### src/rtl/gmii2xgmii_pkg.sv
// XGMII character set, canned control words and scheduler state encoding shared by both
// directions of the GMII/XGMII bridge.
package gmii2xgmii_pkg;

    localparam logic [7:0] CharIdle     = 8'h07;
    localparam logic [7:0] CharStart    = 8'hfb;
    localparam logic [7:0] CharTerm     = 8'hfd;
    localparam logic [7:0] CharError    = 8'hfe;
    localparam logic [7:0] CharPreamble = 8'h55;
    localparam logic [7:0] CharSfd      = 8'hd5;

    typedef logic [2:0] state_t;

    localparam logic [63:0] IdleWord  = {8{CharIdle}};
    localparam logic [63:0] ErrorWord = {8{CharError}};
    localparam logic [63:0] StartWord = {CharSfd, {6{CharPreamble}}, CharStart};
    localparam logic [63:0] TermWord  = {{7{CharIdle}}, CharTerm};

    // A final-word byte count of zero means the whole word is valid.
    function automatic logic [3:0] nbytes_count(input logic [2:0] nbytes);
        return (nbytes == 3'd0) ? 4'd8 : {1'b0, nbytes};
    endfunction

endpackage

### src/rtl/xgmii_tx_sched_if.sv
// Source streams, enable, XGMII bus and status of the two-source XGMII transmit scheduler.
interface xgmii_tx_sched_if;

    logic        tx_enable;

    logic        src0_valid;
    logic [63:0] src0_data;
    logic        src0_last;
    logic [2:0]  src0_nbytes;
    logic        src0_ready;

    logic        src1_valid;
    logic [63:0] src1_data;
    logic        src1_last;
    logic [2:0]  src1_nbytes;
    logic        src1_ready;

    logic [63:0] xgmii_txd;
    logic [7:0]  xgmii_txc;
    logic        busy;
    logic [15:0] underrun_cnt;

    modport master (
        output tx_enable,
        output src0_valid, src0_data, src0_last, src0_nbytes,
        output src1_valid, src1_data, src1_last, src1_nbytes,
        input  src0_ready, src1_ready,
        input  xgmii_txd, xgmii_txc, busy, underrun_cnt
    );

    modport slave (
        input  tx_enable,
        input  src0_valid, src0_data, src0_last, src0_nbytes,
        input  src1_valid, src1_data, src1_last, src1_nbytes,
        output src0_ready, src1_ready,
        output xgmii_txd, xgmii_txc, busy, underrun_cnt
    );

endinterface

### src/rtl/xgmii_term_encoder.sv
// Builds the XGMII word that carries the final data bytes of a frame: data lanes, then the
// terminate character, then idles. A full final word passes through as plain data.
module xgmii_term_encoder
    import gmii2xgmii_pkg::*;
(
    input  logic [63:0] data,
    input  logic [2:0]  nbytes,
    output logic [63:0] txd,
    output logic [7:0]  txc
);

    logic [3:0] n;

    always_comb begin
        n   = nbytes_count(nbytes);
        txd = IdleWord;
        txc = 8'h00;
        for (int i = 0; i < 8; i++) begin
            if (4'(i) < n) begin
                txd[8*i +: 8] = data[8*i +: 8];
                txc[i]        = 1'b0;
            end else if (4'(i) == n) begin
                txd[8*i +: 8] = CharTerm;
                txc[i]        = 1'b1;
            end else begin
                txd[8*i +: 8] = CharIdle;
                txc[i]        = 1'b1;
            end
        end
    end

endmodule

### src/rtl/xgmii_tx_sched.sv
// Round-robin frame scheduler for two 64-bit word sources onto XGMII: start word, data,
// lane-masked terminate and a fixed idle gap, with a saturating underrun counter.
module xgmii_tx_sched
    import gmii2xgmii_pkg::*;
#(
    parameter int unsigned IPG_WORDS = 2
) (
    input logic             sys_156,
    input logic             sys_rst,
    xgmii_tx_sched_if.slave bus
);

    localparam state_t StIdle = 3'd0;
    localparam state_t StPre  = 3'd1;
    localparam state_t StData = 3'd2;
    localparam state_t StTerm = 3'd3;
    localparam state_t StIpg  = 3'd4;

    localparam logic [3:0] IpgLoad = 4'(IPG_WORDS);

    state_t      state_q, state_d;
    // Doubles as the last-granted pointer; the reset value favours src0 on the first tie.
    logic        gnt_q, gnt_d;
    logic [3:0]  ipg_q, ipg_d;
    logic [63:0] txd_q, txd_d;
    logic [7:0]  txc_q, txc_d;
    logic        busy_q;
    logic [15:0] urun_q, urun_d;

    logic        sel_valid;
    logic        sel_last;
    logic [63:0] sel_data;
    logic [2:0]  sel_nbytes;
    logic [63:0] enc_txd;
    logic [7:0]  enc_txc;

    assign sel_valid  = gnt_q ? bus.src1_valid  : bus.src0_valid;
    assign sel_last   = gnt_q ? bus.src1_last   : bus.src0_last;
    assign sel_data   = gnt_q ? bus.src1_data   : bus.src0_data;
    assign sel_nbytes = gnt_q ? bus.src1_nbytes : bus.src0_nbytes;

    xgmii_term_encoder u_term_enc (
        .data   (sel_data),
        .nbytes (sel_nbytes),
        .txd    (enc_txd),
        .txc    (enc_txc)
    );

    // Pure state decode, so there is no valid-to-ready path.
    assign bus.src0_ready = (state_q == StData) && !gnt_q;
    assign bus.src1_ready = (state_q == StData) &&  gnt_q;

    always_comb begin
        state_d = state_q;
        gnt_d   = gnt_q;
        ipg_d   = ipg_q;
        txd_d   = IdleWord;
        txc_d   = 8'hff;
        urun_d  = urun_q;

        case (state_q)
            StIdle: begin
                if (bus.tx_enable && (bus.src0_valid || bus.src1_valid)) begin
                    gnt_d   = (bus.src0_valid && bus.src1_valid) ? !gnt_q : bus.src1_valid;
                    state_d = StPre;
                end
            end
            StPre: begin
                txd_d   = StartWord;
                txc_d   = 8'h01;
                state_d = StData;
            end
            StData: begin
                if (!sel_valid) begin
                    txd_d = ErrorWord;
                    txc_d = 8'hff;
                    if (urun_q != 16'hffff) begin
                        urun_d = urun_q + 16'd1;
                    end
                end else if (!sel_last) begin
                    txd_d = sel_data;
                    txc_d = 8'h00;
                end else begin
                    txd_d = enc_txd;
                    txc_d = enc_txc;
                    // A full final word has no room for the terminate character.
                    if (sel_nbytes == 3'd0) begin
                        state_d = StTerm;
                    end else begin
                        state_d = StIpg;
                        ipg_d   = IpgLoad;
                    end
                end
            end
            StTerm: begin
                txd_d   = TermWord;
                txc_d   = 8'hff;
                state_d = StIpg;
                ipg_d   = IpgLoad;
            end
            StIpg: begin
                if (ipg_q <= 4'd1) begin
                    state_d = StIdle;
                    ipg_d   = 4'd0;
                end else begin
                    ipg_d = ipg_q - 4'd1;
                end
            end
            default: begin
                state_d = StIdle;
                ipg_d   = 4'd0;
            end
        endcase
    end

    always_ff @(posedge sys_156 or posedge sys_rst) begin
        if (sys_rst) begin
            state_q <= StIdle;
            gnt_q   <= 1'b1;
            ipg_q   <= 4'd0;
            txd_q   <= IdleWord;
            txc_q   <= 8'hff;
            busy_q  <= 1'b0;
            urun_q  <= 16'd0;
        end else begin
            state_q <= state_d;
            gnt_q   <= gnt_d;
            ipg_q   <= ipg_d;
            txd_q   <= txd_d;
            txc_q   <= txc_d;
            busy_q  <= (state_d != StIdle);
            urun_q  <= urun_d;
        end
    end

    assign bus.xgmii_txd    = txd_q;
    assign bus.xgmii_txc    = txc_q;
    assign bus.busy         = busy_q;
    assign bus.underrun_cnt = urun_q;

endmodule
### src/flat_wrapper.sv
// flat-port wrapper written by rule: the top's interface ports become plain ports
module xgmii_tx_sched_flat import gmii2xgmii_pkg::*;
#(
    parameter int unsigned IPG_WORDS = 2
)
  (sys_156, sys_rst, bus_tx_enable, bus_src0_valid, bus_src0_data, bus_src0_last, bus_src0_nbytes, bus_src1_valid, bus_src1_data, bus_src1_last, bus_src1_nbytes, bus_src0_ready, bus_src1_ready, bus_xgmii_txd, bus_xgmii_txc, bus_busy, bus_underrun_cnt);
  xgmii_tx_sched_if bus_i ();
  input logic sys_156;
  input logic sys_rst;
  input wire logic [$bits(bus_i.tx_enable)-1:0] bus_tx_enable;
  input wire logic [$bits(bus_i.src0_valid)-1:0] bus_src0_valid;
  input wire logic [$bits(bus_i.src0_data)-1:0] bus_src0_data;
  input wire logic [$bits(bus_i.src0_last)-1:0] bus_src0_last;
  input wire logic [$bits(bus_i.src0_nbytes)-1:0] bus_src0_nbytes;
  input wire logic [$bits(bus_i.src1_valid)-1:0] bus_src1_valid;
  input wire logic [$bits(bus_i.src1_data)-1:0] bus_src1_data;
  input wire logic [$bits(bus_i.src1_last)-1:0] bus_src1_last;
  input wire logic [$bits(bus_i.src1_nbytes)-1:0] bus_src1_nbytes;
  output wire logic [$bits(bus_i.src0_ready)-1:0] bus_src0_ready;
  output wire logic [$bits(bus_i.src1_ready)-1:0] bus_src1_ready;
  output wire logic [$bits(bus_i.xgmii_txd)-1:0] bus_xgmii_txd;
  output wire logic [$bits(bus_i.xgmii_txc)-1:0] bus_xgmii_txc;
  output wire logic [$bits(bus_i.busy)-1:0] bus_busy;
  output wire logic [$bits(bus_i.underrun_cnt)-1:0] bus_underrun_cnt;
  assign bus_i.tx_enable = bus_tx_enable;
  assign bus_i.src0_valid = bus_src0_valid;
  assign bus_i.src0_data = bus_src0_data;
  assign bus_i.src0_last = bus_src0_last;
  assign bus_i.src0_nbytes = bus_src0_nbytes;
  assign bus_i.src1_valid = bus_src1_valid;
  assign bus_i.src1_data = bus_src1_data;
  assign bus_i.src1_last = bus_src1_last;
  assign bus_i.src1_nbytes = bus_src1_nbytes;
  assign bus_src0_ready = bus_i.src0_ready;
  assign bus_src1_ready = bus_i.src1_ready;
  assign bus_xgmii_txd = bus_i.xgmii_txd;
  assign bus_xgmii_txc = bus_i.xgmii_txc;
  assign bus_busy = bus_i.busy;
  assign bus_underrun_cnt = bus_i.underrun_cnt;
  xgmii_tx_sched #(.IPG_WORDS(IPG_WORDS)) u_core (.sys_156(sys_156), .sys_rst(sys_rst), .bus(bus_i));
endmodule
### config.mk
export PLATFORM = ihp-sg13g2
export DESIGN_NAME = xgmii_tx_sched_flat
export DESIGN_NICKNAME = d
export VERILOG_FILES = /design/src/rtl/gmii2xgmii_pkg.sv /design/src/rtl/xgmii_tx_sched_if.sv /design/src/rtl/xgmii_term_encoder.sv /design/src/rtl/xgmii_tx_sched.sv /design/src/flat_wrapper.sv
export SDC_FILE = /design/constraint.sdc
export NUM_CORES = 1
export LEC_CHECK = 0
export BUFFER_PORTS_ARGS = -buffer_cell sg13g2_buf_4
export CAP_MARGIN = 40
export CORE_MARGIN = 20
export CORE_UTILIZATION = 54
export DETAILED_ROUTE_END_ITERATION = 7
export PLACE_DENSITY_LB_ADDON = 0.08
export SLEW_MARGIN = 20
export SYNTH_ARGS = -nofsm -noshare
export SYNTH_HDL_FRONTEND = slang
export SYNTH_SLANG_ARGS = --single-unit
export TNS_END_PERCENT = 50
### constraint.sdc
create_clock -name sys_156 -period 7.1 [get_ports sys_156]
set_input_delay 1.42 -clock sys_156 [delete_from_list [all_inputs] [get_ports sys_156]]
set_output_delay 1.42 -clock sys_156 [all_outputs]
set_load 0.005 [all_outputs]
# Yosys cells after proc, flatten, opt, wreduce, memory -nomap -nowiden
# Cells that the tools add are included.
[word_totals]
inputBits = 141
reg_bits = 97
elab_cells = 96
[op_classes]
n_lt_le_gt_ge = 9
eq_ne = 15
n_reduce_logical = 14
bitwise_logic = 2
n_addsub = 2
n_mux = 47
[op_table]
columns = ["cell", "count"]
rows = [
  ["64-bit two-way mux", 3],
  ["64-bit one-hot mux with 3 select lines", 1],
  ["8-bit two-way mux", 18],
  ["4-bit two-way mux", 5],
  ["3-bit two-way mux", 6],
  ["16-bit by 1-bit adder with 16-bit output (second input constant)", 1],
  ["3-bit by 4-bit equality test with 1-bit output (first input constant)", 4],
  ["3-bit by 4-bit < comparator with 1-bit output (first input constant)", 4],
  ["16-bit inequality test (second input constant)", 1],
  ["4-bit one-hot mux with 4 select lines", 1],
  ["8-bit one-hot mux with 2 select lines", 1],
  ["3-bit one-hot mux with 5 select lines", 1],
  ["1-bit two-way mux", 11],
  ["2-bit by 4-bit equality test with 1-bit output (first input constant)", 2],
  ["1-bit by 4-bit < comparator with 1-bit output (first input constant)", 2],
  ["2-bit by 4-bit < comparator with 1-bit output (first input constant)", 2],
  ["3-bit by 2-bit equality test with 1-bit output (second input constant)", 2],
  ["3-bit logical NOT", 2],
  ["1-bit by 4-bit equality test with 1-bit output (first input constant)", 1],
  ["4-bit by 1-bit less-or-equal comparator with 1-bit output (second input constant)", 1],
  ["1-bit logical AND", 4],
  ["4-bit logical NOT", 1],
  ["2-bit by 1-bit inequality test with 1-bit output (second input constant)", 2],
  ["4-bit AND reduction", 1],
  ["other kinds (11)", 12],
]

# Logic depth before layout (Yosys ltp)
[logic_depth]
word_depth = 9
ltp_mapped = 8
ltp_nobuf = 6

# Modules after synthesis
# From an unflattened synthesis, not the netlist that was laid out.
[hier_totals]
hier_cells = 681
hier_area_um2 = 10849.9
[by_module_without_submodules]
columns = ["mod", "area_each_um2", "cells_each", "instances"]
rows = [
  ["xgmii_tx_sched", 9447.6, 530, 1],
  ["xgmii_term_encoder", 1402.3, 151, 1],
]

# Least setup slack after synthesis
# Ideal clock, no wire load.
[synth_path]
path_type = "in2reg"
start = "input bus_src1_valid"
end = "register u_core.urun_q[13] (netlist: u_core.bus.underrun_cnt[13])"
t_required_ps = 6977
t_arrival_ps = 2226
path_buffers = 2
slack_ps = 4751
path_stages = 7
setup_time_ps = 123
cell_sequence = "mux2_1 buf_4 nand3b_1 buf_4 nor4_2 nand3_1 xnor2_1"
[synth_via]
elab_chain_cells = 3
[synth_rtl]
columns = ["element", "line", "rtl"]
rows = [
  ["start: declaration", "flat_wrapper.sv:15", "input wire logic [$bits(bus_i.src1_valid)-1:0] bus_src1_valid;"],
  ["1-bit two-way mux", "xgmii_tx_sched.sv:37", "assign sel_valid = gnt_q ? bus.src1_valid : bus.src0_valid;"],
  ["1-bit inverter (no line)", "--", ""],
  ["3-bit AND reduction (no line)", "--", ""],
  ["end signal: assignment", "xgmii_tx_sched.sv:132", "urun_q <= urun_d;"],
  ["end: declaration", "xgmii_tx_sched.sv:28", "logic [15:0] urun_q, urun_d;"],
]
# No other way between the ends.
# A chain may end at the register's enable or synchronous reset.

# Final worst setup path
[layout_path]
start = "register u_core.state_q[1]"
end = "output bus_src0_ready"
[layout_via]
elab_chain_cells = 2
[layout_rtl]
columns = ["element", "line", "rtl"]
rows = [
  ["start: declaration", "xgmii_tx_sched.sv:21", "state_t state_q, state_d;"],
  ["start signal: assignment", "xgmii_tx_sched.sv:118", "state_q <= StIdle;"],
  ["start signal: assignment", "xgmii_tx_sched.sv:126", "state_q <= state_d;"],
  ["3-bit by 2-bit equality test with 1-bit output", "xgmii_tx_sched.sv:50", "assign bus.src0_ready = (state_q == StData) && !gnt_q;"],
  ["1-bit logical AND", "xgmii_tx_sched.sv:50", ""],
  ["end: declaration", "flat_wrapper.sv:19", "output wire logic [$bits(bus_i.src0_ready)-1:0] bus_src0_ready;"],
]
# No other way between the ends.

==> impl_results.md <==
* Status: finished with violations
* Failing checks: max-fanout violations
* Reg area at 4752 um^2
* Area Overhead vs Synth at 42.40%
* WL/cell at 30.22 um
* Top cell type's share of synthesized area at 52.38%
* H-tree depth at 4
* Remaining antenna violation count after routing at 0
* Top cells by area, synth: dfrbpq_1 (52%), mux2_1 (9.0%), a21oi_1 (5.1%)
* Core area at 16,110 um^2
* Max IR drop VDD at 3.823 mV
* Max clock buf depth at 2
* # fillers at 612
* Critical-path cell list: nand2b_1, nor2_1, and2_1, buf_4
* DR vias at 4,620
* Min Tclk post-route at 2.871 ns
* Synthesized netlist cell count at 525
* Reg2reg start: u_core.gnt_q
* Tap Count at 0
* Reg2Reg Depth at 9
* Initial antenna violation count at 0
* GP Congestion at 0.6014
* Crit start category: flop
* Largest net degree at the start of global routing at 17
* Setup crit end: bus_src0_ready
* IO Port Bufs at 231
* Req. time, crit path at 5.68 ns
* Max_cap viols at 0
* Clk_skew at 0.003054 ns
* CTS tree: built
* Cts repair resizes at 0
* Endpoint of the lowest-slack register-to-register path: u_core.bus.xgmii_txd[52]
* Initial Utilization at 56.33%
* Syn Nets at 666
* First-pass GRT wire length at 35,340 um
* YS warnings at 1
* Placed cell areas at 12,450 um^2
* Overall die height at 169.6 um
* Final setup TNS at 0 ns
* Detailed Routing Iterations Pass 1 at 4
* DR DRC count at 0
* Crit path DAT at 1.45 ns
* Area occupied by multi-input gates at 3796 um^2
* Fraction of final layout cells sized beyond drive strength 1 at 32.21%
* Pins over their fanout limit at 1
* Max stage delay on crit path at 0.28 ns
* Area leader, netlist: dfrbpq_1
* Synth cell types at 35
* Final worst-path cycle share at 40.43%
* Crit path from: u_core.state_q[1]
* Fin area at 12,920 um^2
* Num CTS Buffers at 17
* Slew margin rel. at 82.47%
* Syn avg cell area at 17.28 um^2
* Power Density at 166.1 nW/um^2
* FF+latch count, synth at 97
* Number of global-route vias before repair at 4,684
* Hold Buf Count CTS at 0
* CTS clk-pin slew, worst paths at 0.04 ns
* Clock sink count at 97
* Crit-path slowest cell: dfrbpq_1
* Pwr Total at 0.002146 W
* Total grt overflow at 0
* Post-Syn Area at 9072 um^2
* Clk Latency, worst-skew pair at 0.34 ns
* Site row count at 33
* Antenna Cells at 0
* Kind of end point of the critical path: output pin
* WS Path Type: reg2out
* Crit path max fanout at 8
* Max-slew violation count at 0
* Setup Fix Bufs, Post-CTS at 0
* Slew @ Worst Pin at 0.4396 ns
* Final Hold Viols at 0
* DP HPWL at 20,340 um
* Die area at 28,770 um^2
* Drt total wl at 24,210 um
* CTS root buffer: buf_4
* Initial DRC Count at 249
* Sequential fraction of the synthesis area at 52.38%
* Nets@finish at 929
* Die width at 169.6 um
* Vias per cell at 5.768
* LEAKAGE at 319.5 nW
* Final Setup Violations at 0
* F_max at 348.3 MHz
* Min-delay worst type: reg2reg
* RSZ-0062 raised after global routing: false
* Fin Hold WS at 0.2833 ns
* R2R setup slack at 5.25 ns
* IO Pins at 232
* Total GRT Usage at 11.26%
placed cells by master (no fill, tap or decap), types with 4 or more instances in the layout:
cell type	n
nand2b_1	25
xnor2_1	7
and3_1	4
or2_1	4
nor2_1	18
a22oi_1	12
nand3b_1	5
buf_4	232
nand4_1	4
nor2b_1	15
nand3_1	15
a21oi_1	51
and2_1	12
inv_1	55
nand2_1	53
buf_1	44
buf_8	16
mux2_1	45
nor3_1	5
a21o_1	25
o21ai_1	37
dfrbpq_1	97
layer usage:
layer / up-vias / wire length (um) / GRT usage, %
Metal3: 120 / 10480 / 16.66
Metal4: 0 / 596 / 0
Metal2: 2107 / 13140 / 30.01
Metal1: 2393 / - / -
Metal5: - / 0 / 0
worst max-delay path: cells and delay by family, from the launching register on:
kind | cells | cell delay (ns)
and+or+nand+nor | 3 | 0.68
buffers and inverters | 1 | 0.15
DFF | 1 | 0.28
area by class of cell:
type	instances	area share (%)
multi-input cells	356	29.38
flip-flops and latches	97	36.78
inverters	41	1.742
repair buffers	275	28.43
clock buffers	17	3.034
clock inverters	15	0.6320
kinds of logic (layout without fill, tap and decap cells):
logic type	count (synthesis)	count (layout)	share of synthesized area (%)
xor gates and xnor gates	9	9	1.440
buffers and inverters	72	348	5.780
muxes	45	45	9.000
DFF	97	97	52.38
AOI/OAI and AO/OA	129	129	14.38
and+or+nand+nor	173	173	17.02
where the power goes:
part           switching (W)  internal, W
registers          0.0000538      0.00100
logic               0.000380     0.000392
clock network       0.000139     0.000176
registers in the layout, summed over array words and instances, names as in the netlist:
signal and cells:
u_core.bus.xgmii_txd 64, u_core.state_q 3, u_core.bus.busy 1, u_core.bus.xgmii_txc 8, u_core.bus.underrun_cnt 16, u_core.gnt_q 1
u_core.ipg_q 4
worst min path at each step:
stage                          from         endpoint  slack (ns)  depth (start not counted)
global placement    u_core.ipg_q[3]  u_core.ipg_q[3]        0.27                          1
floorplan           u_core.ipg_q[3]  u_core.ipg_q[3]        0.26                          1
CTS                 u_core.ipg_q[3]  u_core.ipg_q[3]        0.28                          1
global route        u_core.ipg_q[3]  u_core.ipg_q[3]        0.30                          1
detailed placement  u_core.ipg_q[3]  u_core.ipg_q[3]        0.27                          1
finish              u_core.ipg_q[3]  u_core.ipg_q[3]        0.28                          1
cell usage after synthesis:
library cell and number:
dfrbpq_1 97, a22oi_1 12, buf_2 13, nand4_1 4
buf_1 11, o21ai_1 37, nor2_2 2, nor3_1 5
nand2b_1 25, nand3_1 15, nor2_1 18, nor2b_2 1
nor4_1 2, inv_2 1, and3_1 4, a221oi_1 2
nand2_2 1, and2_1 12, a21oi_2 2, or4_1 1
xnor2_1 7, nand3b_1 5, or2_1 4, or3_1 2
a21oi_1 51, nand2_1 53, mux2_1 45, inv_1 40
nor2b_1 15, buf_4 7, nor3_2 1, xor2_1 2
and4_1 1, nor4_2 2, a21o_1 25
stage by stage:
stage | setup slack, ns | cells | util, %
2_1_floorplan | 3.801 | 525 | -
3_3_place_gp | 4.359 | 769 | 77.27
3_5_place_dp | 4.250 | 769 | 77.27
4_1_cts | 4.241 | 801 | 80.21
5_1_grt | 4.105 | 801 | 80.21
6_report | 4.229 | 801 | 80.21
Power figures use the tool's default switching activity.
